`config.mk`:
```
export PLATFORM = ihp-sg13g2
export DESIGN_NAME = moore_seq_gen
export DESIGN_NICKNAME = d
export VERILOG_FILES = /design/src/rtl/seqgen_pkg.sv /design/src/rtl/seqgen_next_state.sv /design/src/rtl/moore_seq_gen.sv
export SDC_FILE = /design/constraint.sdc
export NUM_CORES = 1
export LEC_CHECK = 0
export BUFFER_PORTS_ARGS = -buffer_cell sg13g2_buf_2
export CAP_MARGIN = 10
export CORE_AREA = 25 25 88 91
export DETAILED_ROUTE_END_ITERATION = 6
export DIE_AREA = 0 0 113 116
export PLACE_DENSITY = 0.51
export SLEW_MARGIN = 20
export SYNTH_ARGS = -nofsm -noshare
export SYNTH_HDL_FRONTEND = slang
export SYNTH_SLANG_ARGS = --single-unit
```
`constraint.sdc`:
```
create_clock -name CLK -period 0.9 [get_ports CLK]
set_input_delay 0.045 -clock CLK [delete_from_list [all_inputs] [get_ports CLK]]
set_output_delay 0.045 -clock CLK [all_outputs]
set_load 0.02 [all_outputs]
```
`src/rtl/seqgen_pkg.sv`:
```
// Shared definitions for the Moore sequence generator: state encoding,
// default symbol width and the fixed symbol table.
package seqgen_pkg;

  typedef enum logic [1:0] {
    IDLE = 2'd0,
    SEND = 2'd1,
    DONE = 2'd2
  } state_e;

  localparam int SYM_W_DEF = 4;
  localparam int TABLE_LEN = 16;

  localparam logic [SYM_W_DEF-1:0] SEQ_TABLE [TABLE_LEN] = '{
    4'h3, 4'h9, 4'h5, 4'hC,
    4'h0, 4'h0, 4'h0, 4'h0,
    4'h0, 4'h0, 4'h0, 4'h0,
    4'h0, 4'h0, 4'h0, 4'h0
  };

  // Table lookup kept in one place so the decode never indexes the array directly.
  function automatic logic [SYM_W_DEF-1:0] seq_sym(input logic [3:0] idx);
    return SEQ_TABLE[idx];
  endfunction

endpackage

```
`src/rtl/seqgen_next_state.sv`:
```
// Next-state and next-index logic for the sequence generator.
// Optional wrap-around on the last symbol is enabled by macro SEQGEN_LOOP_EN.
module seqgen_next_state
  import seqgen_pkg::*;
#(
  parameter int SEQ_LEN = 4
) (
  input  state_e     state_q_i,
  input  logic [3:0] idx_q_i,
  input  logic       start_i,
  input  logic       ready_i,
`ifdef SEQGEN_LOOP_EN
  input  logic       loop_i,
`endif
  output state_e     state_d_o,
  output logic [3:0] idx_d_o,
  output logic       wrap_d_o
);

  localparam logic [3:0] LAST_IDX = 4'(SEQ_LEN - 1);

  // Transition function: advance only on an accepted symbol, hold on stall.
  always_comb begin
    state_d_o = state_q_i;
    idx_d_o   = idx_q_i;
    wrap_d_o  = 1'b0;
    case (state_q_i)
      IDLE: begin
        if (start_i) begin
          state_d_o = SEND;
          idx_d_o   = 4'd0;
        end else begin
          idx_d_o   = 4'd0;
        end
      end
      SEND: begin
        if (ready_i) begin
          if (idx_q_i >= LAST_IDX) begin
`ifdef SEQGEN_LOOP_EN
            if (loop_i) begin
              idx_d_o  = 4'd0;
              wrap_d_o = 1'b1;
            end else begin
              state_d_o = DONE;
              idx_d_o   = 4'd0;
            end
`else
            state_d_o = DONE;
            idx_d_o   = 4'd0;
`endif
          end else begin
            idx_d_o = idx_q_i + 4'd1;
          end
        end else begin
          idx_d_o = idx_q_i;
        end
      end
      DONE: begin
        state_d_o = IDLE;
        idx_d_o   = 4'd0;
      end
      default: begin
        state_d_o = IDLE;
        idx_d_o   = 4'd0;
      end
    endcase
  end

endmodule

```
`src/rtl/moore_seq_gen.sv`:
```
// Moore sequence generator: emits SEQ_LEN symbols from SEQ_TABLE with a
// Valid/Ready handshake, then a one-cycle Done pulse.
// Optional feature macro: SEQGEN_LOOP_EN adds the Loop input (continuous repeat).
module moore_seq_gen
  import seqgen_pkg::*;
#(
  parameter int SEQ_LEN = 4,
  parameter int SYM_W   = SYM_W_DEF
) (
  input  logic             CLK,
  input  logic             Reset,
  input  logic             Start,
  input  logic             Ready,
`ifdef SEQGEN_LOOP_EN
  input  logic             Loop,
`endif
  output logic [SYM_W-1:0] Output,
  output logic             Valid,
  output logic             Busy,
  output logic             Done
);

  state_e           state_q, state_d;
  logic [3:0]       idx_q, idx_d;
  logic             wrap_d;
  logic [SYM_W-1:0] out_q, out_d;
  logic             valid_q, valid_d;
  logic             busy_q, busy_d;
  logic             done_q, done_d;

  seqgen_next_state #(.SEQ_LEN(SEQ_LEN)) u_next (
    .state_q_i (state_q),
    .idx_q_i   (idx_q),
    .start_i   (Start),
    .ready_i   (Ready),
`ifdef SEQGEN_LOOP_EN
    .loop_i    (Loop),
`endif
    .state_d_o (state_d),
    .idx_d_o   (idx_d),
    .wrap_d_o  (wrap_d)
  );

  // Output decode from the upcoming state/index so the flops hold exactly
  // what the registered state implies (pure Moore, no input feed-through).
  always_comb begin
    out_d   = '0;
    valid_d = 1'b0;
    busy_d  = 1'b0;
    done_d  = wrap_d;
    case (state_d)
      SEND: begin
        out_d   = SYM_W'(seq_sym(idx_d));
        valid_d = 1'b1;
        busy_d  = 1'b1;
      end
      DONE: begin
        busy_d = 1'b1;
        done_d = 1'b1;
      end
      default: begin
        out_d   = '0;
        valid_d = 1'b0;
        busy_d  = 1'b0;
      end
    endcase
  end

  // State, index and output registers; reset clears everything immediately.
  always_ff @(posedge CLK or negedge Reset) begin
    if (!Reset) begin
      state_q <= IDLE;
      idx_q   <= 4'd0;
      out_q   <= '0;
      valid_q <= 1'b0;
      busy_q  <= 1'b0;
      done_q  <= 1'b0;
    end else begin
      state_q <= state_d;
      idx_q   <= idx_d;
      out_q   <= out_d;
      valid_q <= valid_d;
      busy_q  <= busy_d;
      done_q  <= done_d;
    end
  end

  assign Output = out_q;
  assign Valid  = valid_q;
  assign Busy   = busy_q;
  assign Done   = done_q;

endmodule

```
==> impl_results.md, run 1 <==
* Run status: complete, no violations
* Flip-flop and latch area at 539 um^2
* Largest net degree at the start of global routing at 9
* Rel. slew slack at 94.8%
* Initial core utilization at 21.5%
* Final Hold Viols at 0
* # IOs at 11
* Layout Cells excl Fill at between 50 and 60
* Setup TNS at 0 ns
* Drt first pass iters at 4
* Leakage at roughly 0.19 uW
* Internal at approximately 1100 uW
* Synth Warn # at 1
* Share of the synthesized area in the top cell type at about 63%
* Grt total ovfl at 0
* Vias in the first global route at about 340
* Post-Synthesis Net Count at 47
* Synth area leader: dfrbpq_1
* Max-fanout violation count at 0
* Combined area of the multi-input logic cells at roughly 320 um^2
* Final period util at between 80% and 90%
* Area delta synth->final at 15.4%
* Clock Latency Late Sink at around 0.16 ns
* Avg WL per Cell at ~22 um
* FP Rows at 17
* Post-Syn Area at 862 um^2
* DIE AREA at between 10000 and 15000 um^2
* First-pass GRT wire length at ~2100 um
* Dpl cells at 54
* Clock Power Share at between 10% and 20%
* Cell Pwr Density at approximately 1500 nW/um^2
* Drt initial violations at 11
* Comb pwr share at 26.9%
* FILL cells at 284
* Vias per inst at ~5.8
* Post-Synthesis Cells at 43
* RSZ-0062 raised after global routing: false
* WP data arrival at a little over 0.8 ns
* Post-synthesis sequential area ratio at 62.5%
* Max VDD drop at about 3.5 mV
* H-tree depth at 1
* Antenna fix cells at 0
* CTS sink cnt at 11
* Clk buf depth at 2
* Layout Nets at 63
* CP Class: flip-flop to flip-flop
* Max-slew violations at 0
* Hold/Removal Path Class: primary input to flip-flop
* Root buffer cell: buf_2
* Crit path launch type: flip-flop
* GR Util All Layers at ~1.5%
* Number of CTS-inserted buffers at 3
* DRC at 0
* Clock transition at path regs at 0.06 ns
* Resize count post-CTS at 0
* DIE WIDTH at between 100 and 150 um
* Sw Ratio at approximately a quarter
* DP HPWL at ~1100 um
* Min Tclk post-route at 0.760 ns
* Post-layout util at 24.8%
* Switching power at roughly 390 uW
* Initial antenna violation count at 0
* Final Skew at ~0.00022 ns
* Tap Cells at 0
* WP data required at between 0.9 and 1 ns
* Share of cells above drive strength 1 at between 30% and 40%
* Hold-fix buffers, CTS at 0
* CTS tree: done
* Yosys reg bits at 11
* Routed vias at about 340
* Synthesized area per cell at 20.0 um^2
* Reg power frac at a little over three fifths
* GP Congestion at roughly 0.47
* I/O Buffers at 10
* Chip height at roughly 120 um
* Max Clk Rate at around 1.3 GHz
* Synth top area cells: dfrbpq_1 63%, a21oi_1 4.2%, nand2_1 3.4%
* Distinct cells, synth at 19
* Worst Tran Pin Value at between 0.1 and 0.15 ns
* Post-CTS Setup Bufs at 0
* Crit. End Element: flip-flop
* Post-Route WL at about 1300 um
* Maximum fanout along the worst path at 7
* Core area at around 4000 um^2
* Antenna-violating nets left at 0
* Finish-stage setup viols at 0
* Max-cap viol count at 0
[routing by layer]
metal,global-route usage (%),wire length (um)
Metal5,0,0
Metal4,0,5
Metal3,2.38,584
Metal2,3.83,713
[final cells by class]
class	count	area share (%)
repair buffers	11	10.0
multi-input cells	31	31.9
clock inverters	1	0.547
clock buffers	3	2.74
flip-flops and latches	11	54.2
inverters	1	0.547
[path summary, 6_finish.rpt]
kind | from | to | slack [ns] | cells past startpoint
setup / recovery | Valid | Output[0] | 0.14 | 4
hold / removal | Start | Output[1] | 0.07 | 3
setup reg to reg | Valid | Output[0] | 0.14 | 4
hold reg to reg | Done | Output[1] | 0.29 | 1
max in group asynchronous | Reset | Output[2] | 0.64 | 2
min in group asynchronous | Reset | Output[0] | 0.08 | 1
[cell usage in the layout, fill, tap and decap left out]
cell type	instances
nand2b_2	1
xor2_1	1
nor4_2	1
nand3b_1	2
nor2_1	4
nand4_1	1
xnor2_1	1
a21oi_1	4
buf_2	14
nand2b_1	1
nand2_1	4
nor4_1	2
dfrbpq_1	11
and2_1	3
nor3_1	1
nor2_2	2
inv_1	2
nand2_2	1
and3_1	1
nand3_1	1
[power by group through the flow]
stage | logic [uW] | registers [uW] | clock network, uW
floorplan | 198 | 1020 | 0
global placement | 424 | 961 | 0
detailed placement | 419 | 961 | 0
CTS | 423 | 947 | 172
global route | 462 | 963 | 192
finish | 409 | 947 | 162
[flip-flops by register name, indices dropped and copies added, names as in the netlist]
register and cells:
Done 1, Busy 1, Output 4, Valid 1, idx_q 4
[stage by stage]
stage	worst slack, ns	power, uW	cell area (um^2)	hold slack (ns)
final	0.140	1520	994	0.0666
after global routing	0.0635	1620	994	0.0572
after CTS	0.135	1540	994	0.0687
after detailed placement	0.141	1380	962	0.241
after global placement	0.158	1380	962	0.242
after floorplan	0.136	1220	862	0.127
[cell families after synthesis]
logic type / Yosys count / share of synthesized area [%]
and+or+nand+nor: 25 / 29.3
DFF: 11 / 62.5
AOI/OAI and AO/OA: 4 / 4.21
xor gates and xnor gates: 2 / 3.37
buffers and inverters: 1 / 0.632
[synth_stat cells, drive strengths merged]
cell type,instances
dfrbpq,11
nor2,6
nand2,5
a21oi,4
and2,3
nor4,3
nand2b,2
nand3b,2
and3,1
inv,1
nand3,1
nand4,1
nor3,1
xnor2,1
xor2,1
[worst max-delay path: stages, from the launching register on]
cell and delay (ns):
dfrbpq_1 0.24, nand2b_2 0.14, nor4_2 0.13, a21oi_1 0.05, and3_1 0.09
Note: power is estimated with default switching activity, not from simulation.
==> run 2: changes to the inputs <==
Clock period 0.9 ns to 0.8 ns, I/O delays scaled along.
==> impl_results.md, run 2 (synthesis gave the netlist of run 1 again) <==
* Run status: complete, no violations
* Final Skew at 0.00144 ns (+0.00122 ns)
* Max Clk Rate at 1.33 GHz (+1.4%)
* Tap Cells at 0 (unchanged)
* Layout Nets at 67 (+6.3%)
* Routed vias at 361 (+7.1%)
* Post-Route WL at 1380 um (+5.6%)
* # IOs at 11 (unchanged)
* Drt first pass iters at 3 (-1)
* Area delta synth->final at 19.2%
* Antenna-violating nets left at 0 (unchanged)
* Post-CTS Setup Bufs at 0 (unchanged)
* CTS tree: done
* Finish-stage setup viols at 0 (unchanged)
* Reg power frac at 61.4% (-1.0 points)
* R2R Setup Slk at 0.05 ns (-0.09 ns)
* Leakage at 0.190 uW (-0.92%)
* I/O Buffers at 10 (unchanged)
* Rel. slew slack at 94.9% (+0.12 points)
* Dpl cells at 58 (+7.4%)
* Max-fanout violation count at 0 (unchanged)
* Core area at 4010 um^2 (unchanged)
* Min Tclk post-route at 0.750 ns (-0.0107 ns)
* Clock Power Share at 10.7% (about the same)
* DRC at 0 (unchanged)
* Vias per inst at 5.82 (+0.21%)
* Number of CTS-inserted buffers at 3 (unchanged)
* Drt initial violations at 12 (+1)
* First-pass GRT wire length at 2300 um (+11%)
* Clock transition at path regs at 0.06 ns (about the same)
* Vias in the first global route at 383 (+13%)
* Hold-fix buffers, CTS at 0 (unchanged)
* Reg2Reg Launch Point: Done
* Final period util at 93.7% (+9.2 points)
* CP Class: flip-flop to flip-flop
* Root buffer cell: buf_2
* Max VDD drop at 3.76 mV (+8.0%)
* Switching power at 449 uW (+16%)
* Max-cap viol count at 0 (unchanged)
* Grt total ovfl at 0 (unchanged)
* WP data required at 0.86 ns (-0.09 ns)
* DIE AREA at 13100 um^2 (unchanged)
* Clock Latency Late Sink at 0.16 ns (about the same)
* Commonest cells after routing, fill and taps aside: 14 x buf_2, 9 x dfrbpq_1
* Worst Tran Pin Value at 0.128 ns (-0.00306 ns)
* Hold/Removal Path Class: primary input to asynchronous set/reset pin
* WP data arrival at 0.81 ns (about the same)
* Chip height at 116 um (unchanged)
* H-tree depth at 1 (unchanged)
* Initial antenna violation count at 0 (unchanged)
* Avg WL per Cell at 22.2 um (-1.2%)
* Sw Ratio at 25.7% (+0.21 points)
* RSZ-0062 raised after global routing: true
* Max-slew violations at 0 (unchanged)
* Clk buf depth at 2 (unchanged)
* Share of cells above drive strength 1 at 33.9% (+1.1 points)
* CTS sink cnt at 11 (unchanged)
* FP Rows at 17 (unchanged)
* Crit. End Element: flip-flop
* Final Hold Viols at 0 (unchanged)
* Crit path launch type: flip-flop
* Initial core utilization at 21.5% (unchanged)
* Antenna fix cells at 0 (unchanged)
* Largest net degree at the start of global routing at 9 (unchanged)
* Critical path origin: Done
* GP Congestion at 0.469 (+0.28%)
* GR Util All Layers at 1.63% (+0.11 points)
* Most common cell after layout, fill and taps aside: buf_2
* Maximum fanout along the worst path at 6 (-1)
* Cell Pwr Density at 1700 nW/um^2 (+11%)
* DIE WIDTH at 113 um (unchanged)
* Overall Power at 1750 uW (+15%)
* Comb pwr share at 28.0% (+1.1 points)
* Layout Cells excl Fill at 62 (+6.9%)
* Post-layout util at 25.6% (+0.81 points)
* DP HPWL at 1150 um (+5.6%)
* Internal at 1300 uW (+15%)
[run 2: final timing paths]
check,to,depth (start not counted)
setup / recovery,Output[0],4
hold / removal,Done,1
setup reg to reg,Output[0],4
hold reg to reg,Output[1],1
min in group CLK,Output[1],3
max in group asynchronous,idx_q[2],2
[run 2: power groups by stage]
stage	Clock (uW)	Sequential, uW	Combinational, uW
after floorplan	0	1150	223
after global placement	0	1080	505
after detailed placement	0	1080	495
after CTS	189	1070	499
after global routing	220	1090	556
final	186	1070	488
[run 2: stage by stage]
step                TNS [ns]  setup slack, ns  hold WS, ns  cell area, um^2
floorplan                  0           0.0359        0.122              862
global placement           0           0.0814        0.237              991
detailed placement         0           0.0548        0.246              991
CTS                        0           0.0386       0.0803             1020
global route        -0.00366         -0.00366       0.0665             1030
finish                     0           0.0503       0.0777             1030
[run 2: layout make-up]
class / count / area, um^2
fillers: 279 / 2980
flip-flops and latches: 11 / 543
multi-input cells: 31 / 318
repair buffers: 15 / 129
clock buffers: 3 / 27.2
clock inverters: 1 / 5.44
inverters: 1 / 5.44
[run 2: worst max-delay path, cell delays in order, from the launching register on]
cell	delay, ns
dfrbpq_2	0.21
nand2b_2	0.16
nor4_2	0.14
a21oi_1	0.05
and3_1	0.09
[run 2: metal layers]
layer   vias up  wire, um  track usage [%]  share of wire, %
Metal3        2       597             2.46                43
Metal5        -         0                0                 0
Metal4        0         2                0              0.15
Metal1      195         -                -                 -
Metal2      164       777             4.22                56
[run 2: repair_timing]
item / in CTS / in global routing
hold endpoints to repair: 0 / 0
gates resized for setup: 0 / 2
endpoints found under the setup margin: 0 / 2
==> run 3: changes to the inputs <==
Settings changed: CAP_MARGIN 10 to 25, PLACE_DENSITY 0.51 to 0.53, SYNTH_HIERARCHICAL set to 1.
==> impl_results.md, run 3 <==
* Grt total ovfl at 0 (unchanged)
* Post-Route WL at 1450 um (+5.6%)
* Critical-path top delay cell: dfrbpq_2
* First-pass GRT wire length at 2430 um (+5.6%)
* Most common cell after layout, fill and taps aside: buf_2
* DP HPWL at 1130 um (-1.3%)
* Cell area after placement at 1070 um^2 (+8.4%)
* Distinct cells, synth at 19 (unchanged)
* Initial antenna violation count at 0 (unchanged)
* Clock transition at path regs at 0.07 ns (about the same)
* DIE AREA at 13100 um^2 (unchanged)
* R2R Setup Slk at -0.08 ns (-0.13 ns)
* Max-cap viol count at 0 (unchanged)
* Antenna-violating nets left at 0 (unchanged)
* Critical path origin: idx_q[2]
* Clk buf depth at 2 (unchanged)
* Failing checks: negative setup slack
* WP data arrival at 0.92 ns (+0.11 ns)
* Finished Cell Area at 1170 um^2 (+14%)
* # IOs at 11 (unchanged)
* Reg2Reg Depth at 5 (+1)
* Most instantiated cells after synthesis: 13 x dfrbpq_1, 4 x inv_1, 4 x nor3_1, 3 x a21oi_1, 3 x and2_1
* Worst Tran Pin Value at 0.144 ns (+0.0157 ns)
* Final Skew at 0.00645 ns (+0.00501 ns)
* Final period util at 111% (+17 points)
* GP Congestion at 0.477 (+1.7%)
* Largest net degree at the start of global routing at 9 (unchanged)
* Core area at 4010 um^2 (unchanged)
* CP Class: flip-flop to flip-flop
* Combined area of the multi-input logic cells at 292 um^2 (-8.0%)
* Clock Latency Late Sink at 0.17 ns (about the same)
* Synth top area cells: dfrbpq_1 67%, nor3_1 3.8%, nand2b_2 3.1%
* DRC at 0 (unchanged)
* FP Rows at 17 (unchanged)
* Layout Nets at 73 (+9.0%)
* Share of the synthesized area in the top cell type at 67.4% (+4.8 points)
* Synth Warn # at 4 (+3)
* WP data required at 0.83 ns (-0.03 ns)
* Initial core utilization at 23.6% (+2.1 points)
* Run status: finished, violations left
* Cell Pwr Density at 1720 nW/um^2 (+1.4%)
* Critical Path Max Stage Delay at 0.20 ns (about the same)
* Vias per inst at 5.07 (-13%)
* Max-fanout violation count at 0 (unchanged)
* DIE WIDTH at 113 um (unchanged)
* Dpl cells at 60 (+3.4%)
* Root buffer cell: buf_2
* Post-synthesis sequential area ratio at 67.4% (+4.8 points)
* Leakage at 0.182 uW (-4.2%)
* Crit path launch type: flip-flop
* Tap Cells at 0 (unchanged)
* H-tree depth at 1 (unchanged)
* Post-layout util at 29.1% (+3.5 points)
* PnR worst setup slack at -0.0845 ns (-0.135 ns)
* Drt first pass iters at 4 (+1)
* GR Layer Usage Metal4 at 0% (unchanged)
* Rel. slew slack at 94.3% (-0.63 points)
* Synth area leader: dfrbpq_1
* Metal3 Use GR at 3.42% (+0.95 points)
* Chip height at 116 um (unchanged)
* Crit. End Element: flip-flop
* Drt initial violations at 13 (+1)
* RSZ-0062 raised after global routing: true
* Most frequent cell after synthesis: dfrbpq_1
* Metal2 usage at 3.87% (-0.35 points)
* Share of cells above drive strength 1 at 42.6% (+8.8 points)
* Post-Synthesis Net Count at 49 (+4.3%)
* Worst hold margin at 0.0867 ns (+0.00899 ns)
* CTS tree: done
* Layout Cells excl Fill at 68 (+9.7%)
* Max Clk Rate at 1.13 GHz (-15%)
* Critical Path, Cell by Cell: nor2_2 -> a21oi_2 -> and3_1 -> nand2b_2 -> nor4_2
* Max VDD drop at 5.92 mV (+57%)
* Post-Syn Area at 945 um^2 (+9.7%)
* FILL cells at 274 (-1.8%)
* Reg2Reg Launch Point: idx_q[2]
* Commonest cells after routing, fill and taps aside: 15 x buf_2, 11 x dfrbpq_1, 8 x buf_1, 5 x inv_1
* Max-slew violations at 0 (unchanged)
* GR peak layer: Metal2
* Final Hold Viols at 0 (unchanged)
* CTS sink cnt at 13 (+2)
* Routed vias at 345 (-4.4%)
* Finish-stage setup viols at 7 (+7)
* Flip-flop and latch area at 640 um^2 (+18%)
* Synthesized area per cell at 21.0 um^2 (+4.8%)
* Reg-to-reg critical path endpoint: Output[1]
* Post-Synthesis Cells at 45 (+4.7%)
* Yosys reg bits at 13 (+2)
* Maximum fanout along the worst path at 6 (unchanged)
* Vias in the first global route at 382 (-0.26%)
* Hold/Removal Path Class: primary input to asynchronous set/reset pin
* Post-Place Worst Slack at -0.0562 ns (-0.111 ns)
* Avg WL per Cell at 21.4 um (-3.7%)
* GR Util All Layers at 1.82% (+0.19 points)
* Min Tclk post-route at 0.885 ns (+0.135 ns)
* Top_reg_cell synth: dfrbpq_1
* Hold-fix buffers, CTS at 0 (unchanged)
* I/O Buffers at 10 (unchanged)
* Antenna fix cells at 0 (unchanged)
* Area delta synth->final at 23.6%
* Number of CTS-inserted buffers at 3 (unchanged)
## run 3: changes by cell type after synthesis, moves of 2 or more
cell / delta
nor4_1: -2
dfrbpq_1: +2
nand2_1: -2
nor2_1: -4
inv_1: +3
nor3_1: +3
## run 3: worst max-delay path: cells and delay by family (launching register included)
family | cells | cell delay (ns)
flops | 1 | 0.20
compound gates | 1 | 0.08
simple gates | 4 | 0.46
## run 3: logic make-up after synthesis
kind of cell | synth area share, %
other cells | 0.768
buf+inv | 3.84
flops | 67.4
simple gates | 22.6
compound gates | 5.37
## run 3: layer usage
metal	wire length [um]	vias up
Metal4	0	0
Metal2	740	147
Metal1	-	198
Metal3	713	0
Metal5	0	-
## run 3: area by class of cell
class                   count  area share [%]
multi-input cells          25            25.0
flip-flops and latches     13            54.8
clock buffers               3            2.33
clock inverters             1           0.466
repair buffers             20            14.3
tie cells                   1           0.621
inverters                   5            2.48
## run 3: repair_timing
action	in CTS	in global routing
setup endpoints to repair	6	8
setup buffers	3	1
pin swaps	1	1
gates resized for setup	2	5
## run 3: report_power, final
part           total, uW  internal, uW  switching (uW)
Combinational        599           280             319
Clock                201          79.0             122
Sequential          1210          1160            56.6
Total               2010          1510             498
## run 3: metrics by stage
| step | setup TNS, ns | total power [uW] |
|---|---|---|
| floorplan | 0 | 1540 |
| global placement | -0.144 | 1750 |
| detailed placement | -0.197 | 1760 |
| CTS | -0.333 | 2000 |
| global route | -1.02 | 2140 |
| finish | -0.431 | 2010 |
## run 3: worst max path at each step
| stage | endpoint | depth (start not counted) |
|---|---|---|
| 6_report | Output[1] | 5 |
| 5_1_grt | Output[1] | 5 |
| 4_1_cts | Output[1] | 5 |
| 3_5_place_dp | Output[3] | 5 |
| 3_3_place_gp | Output[3] | 5 |
| 2_1_floorplan | Output[1] | 5 |
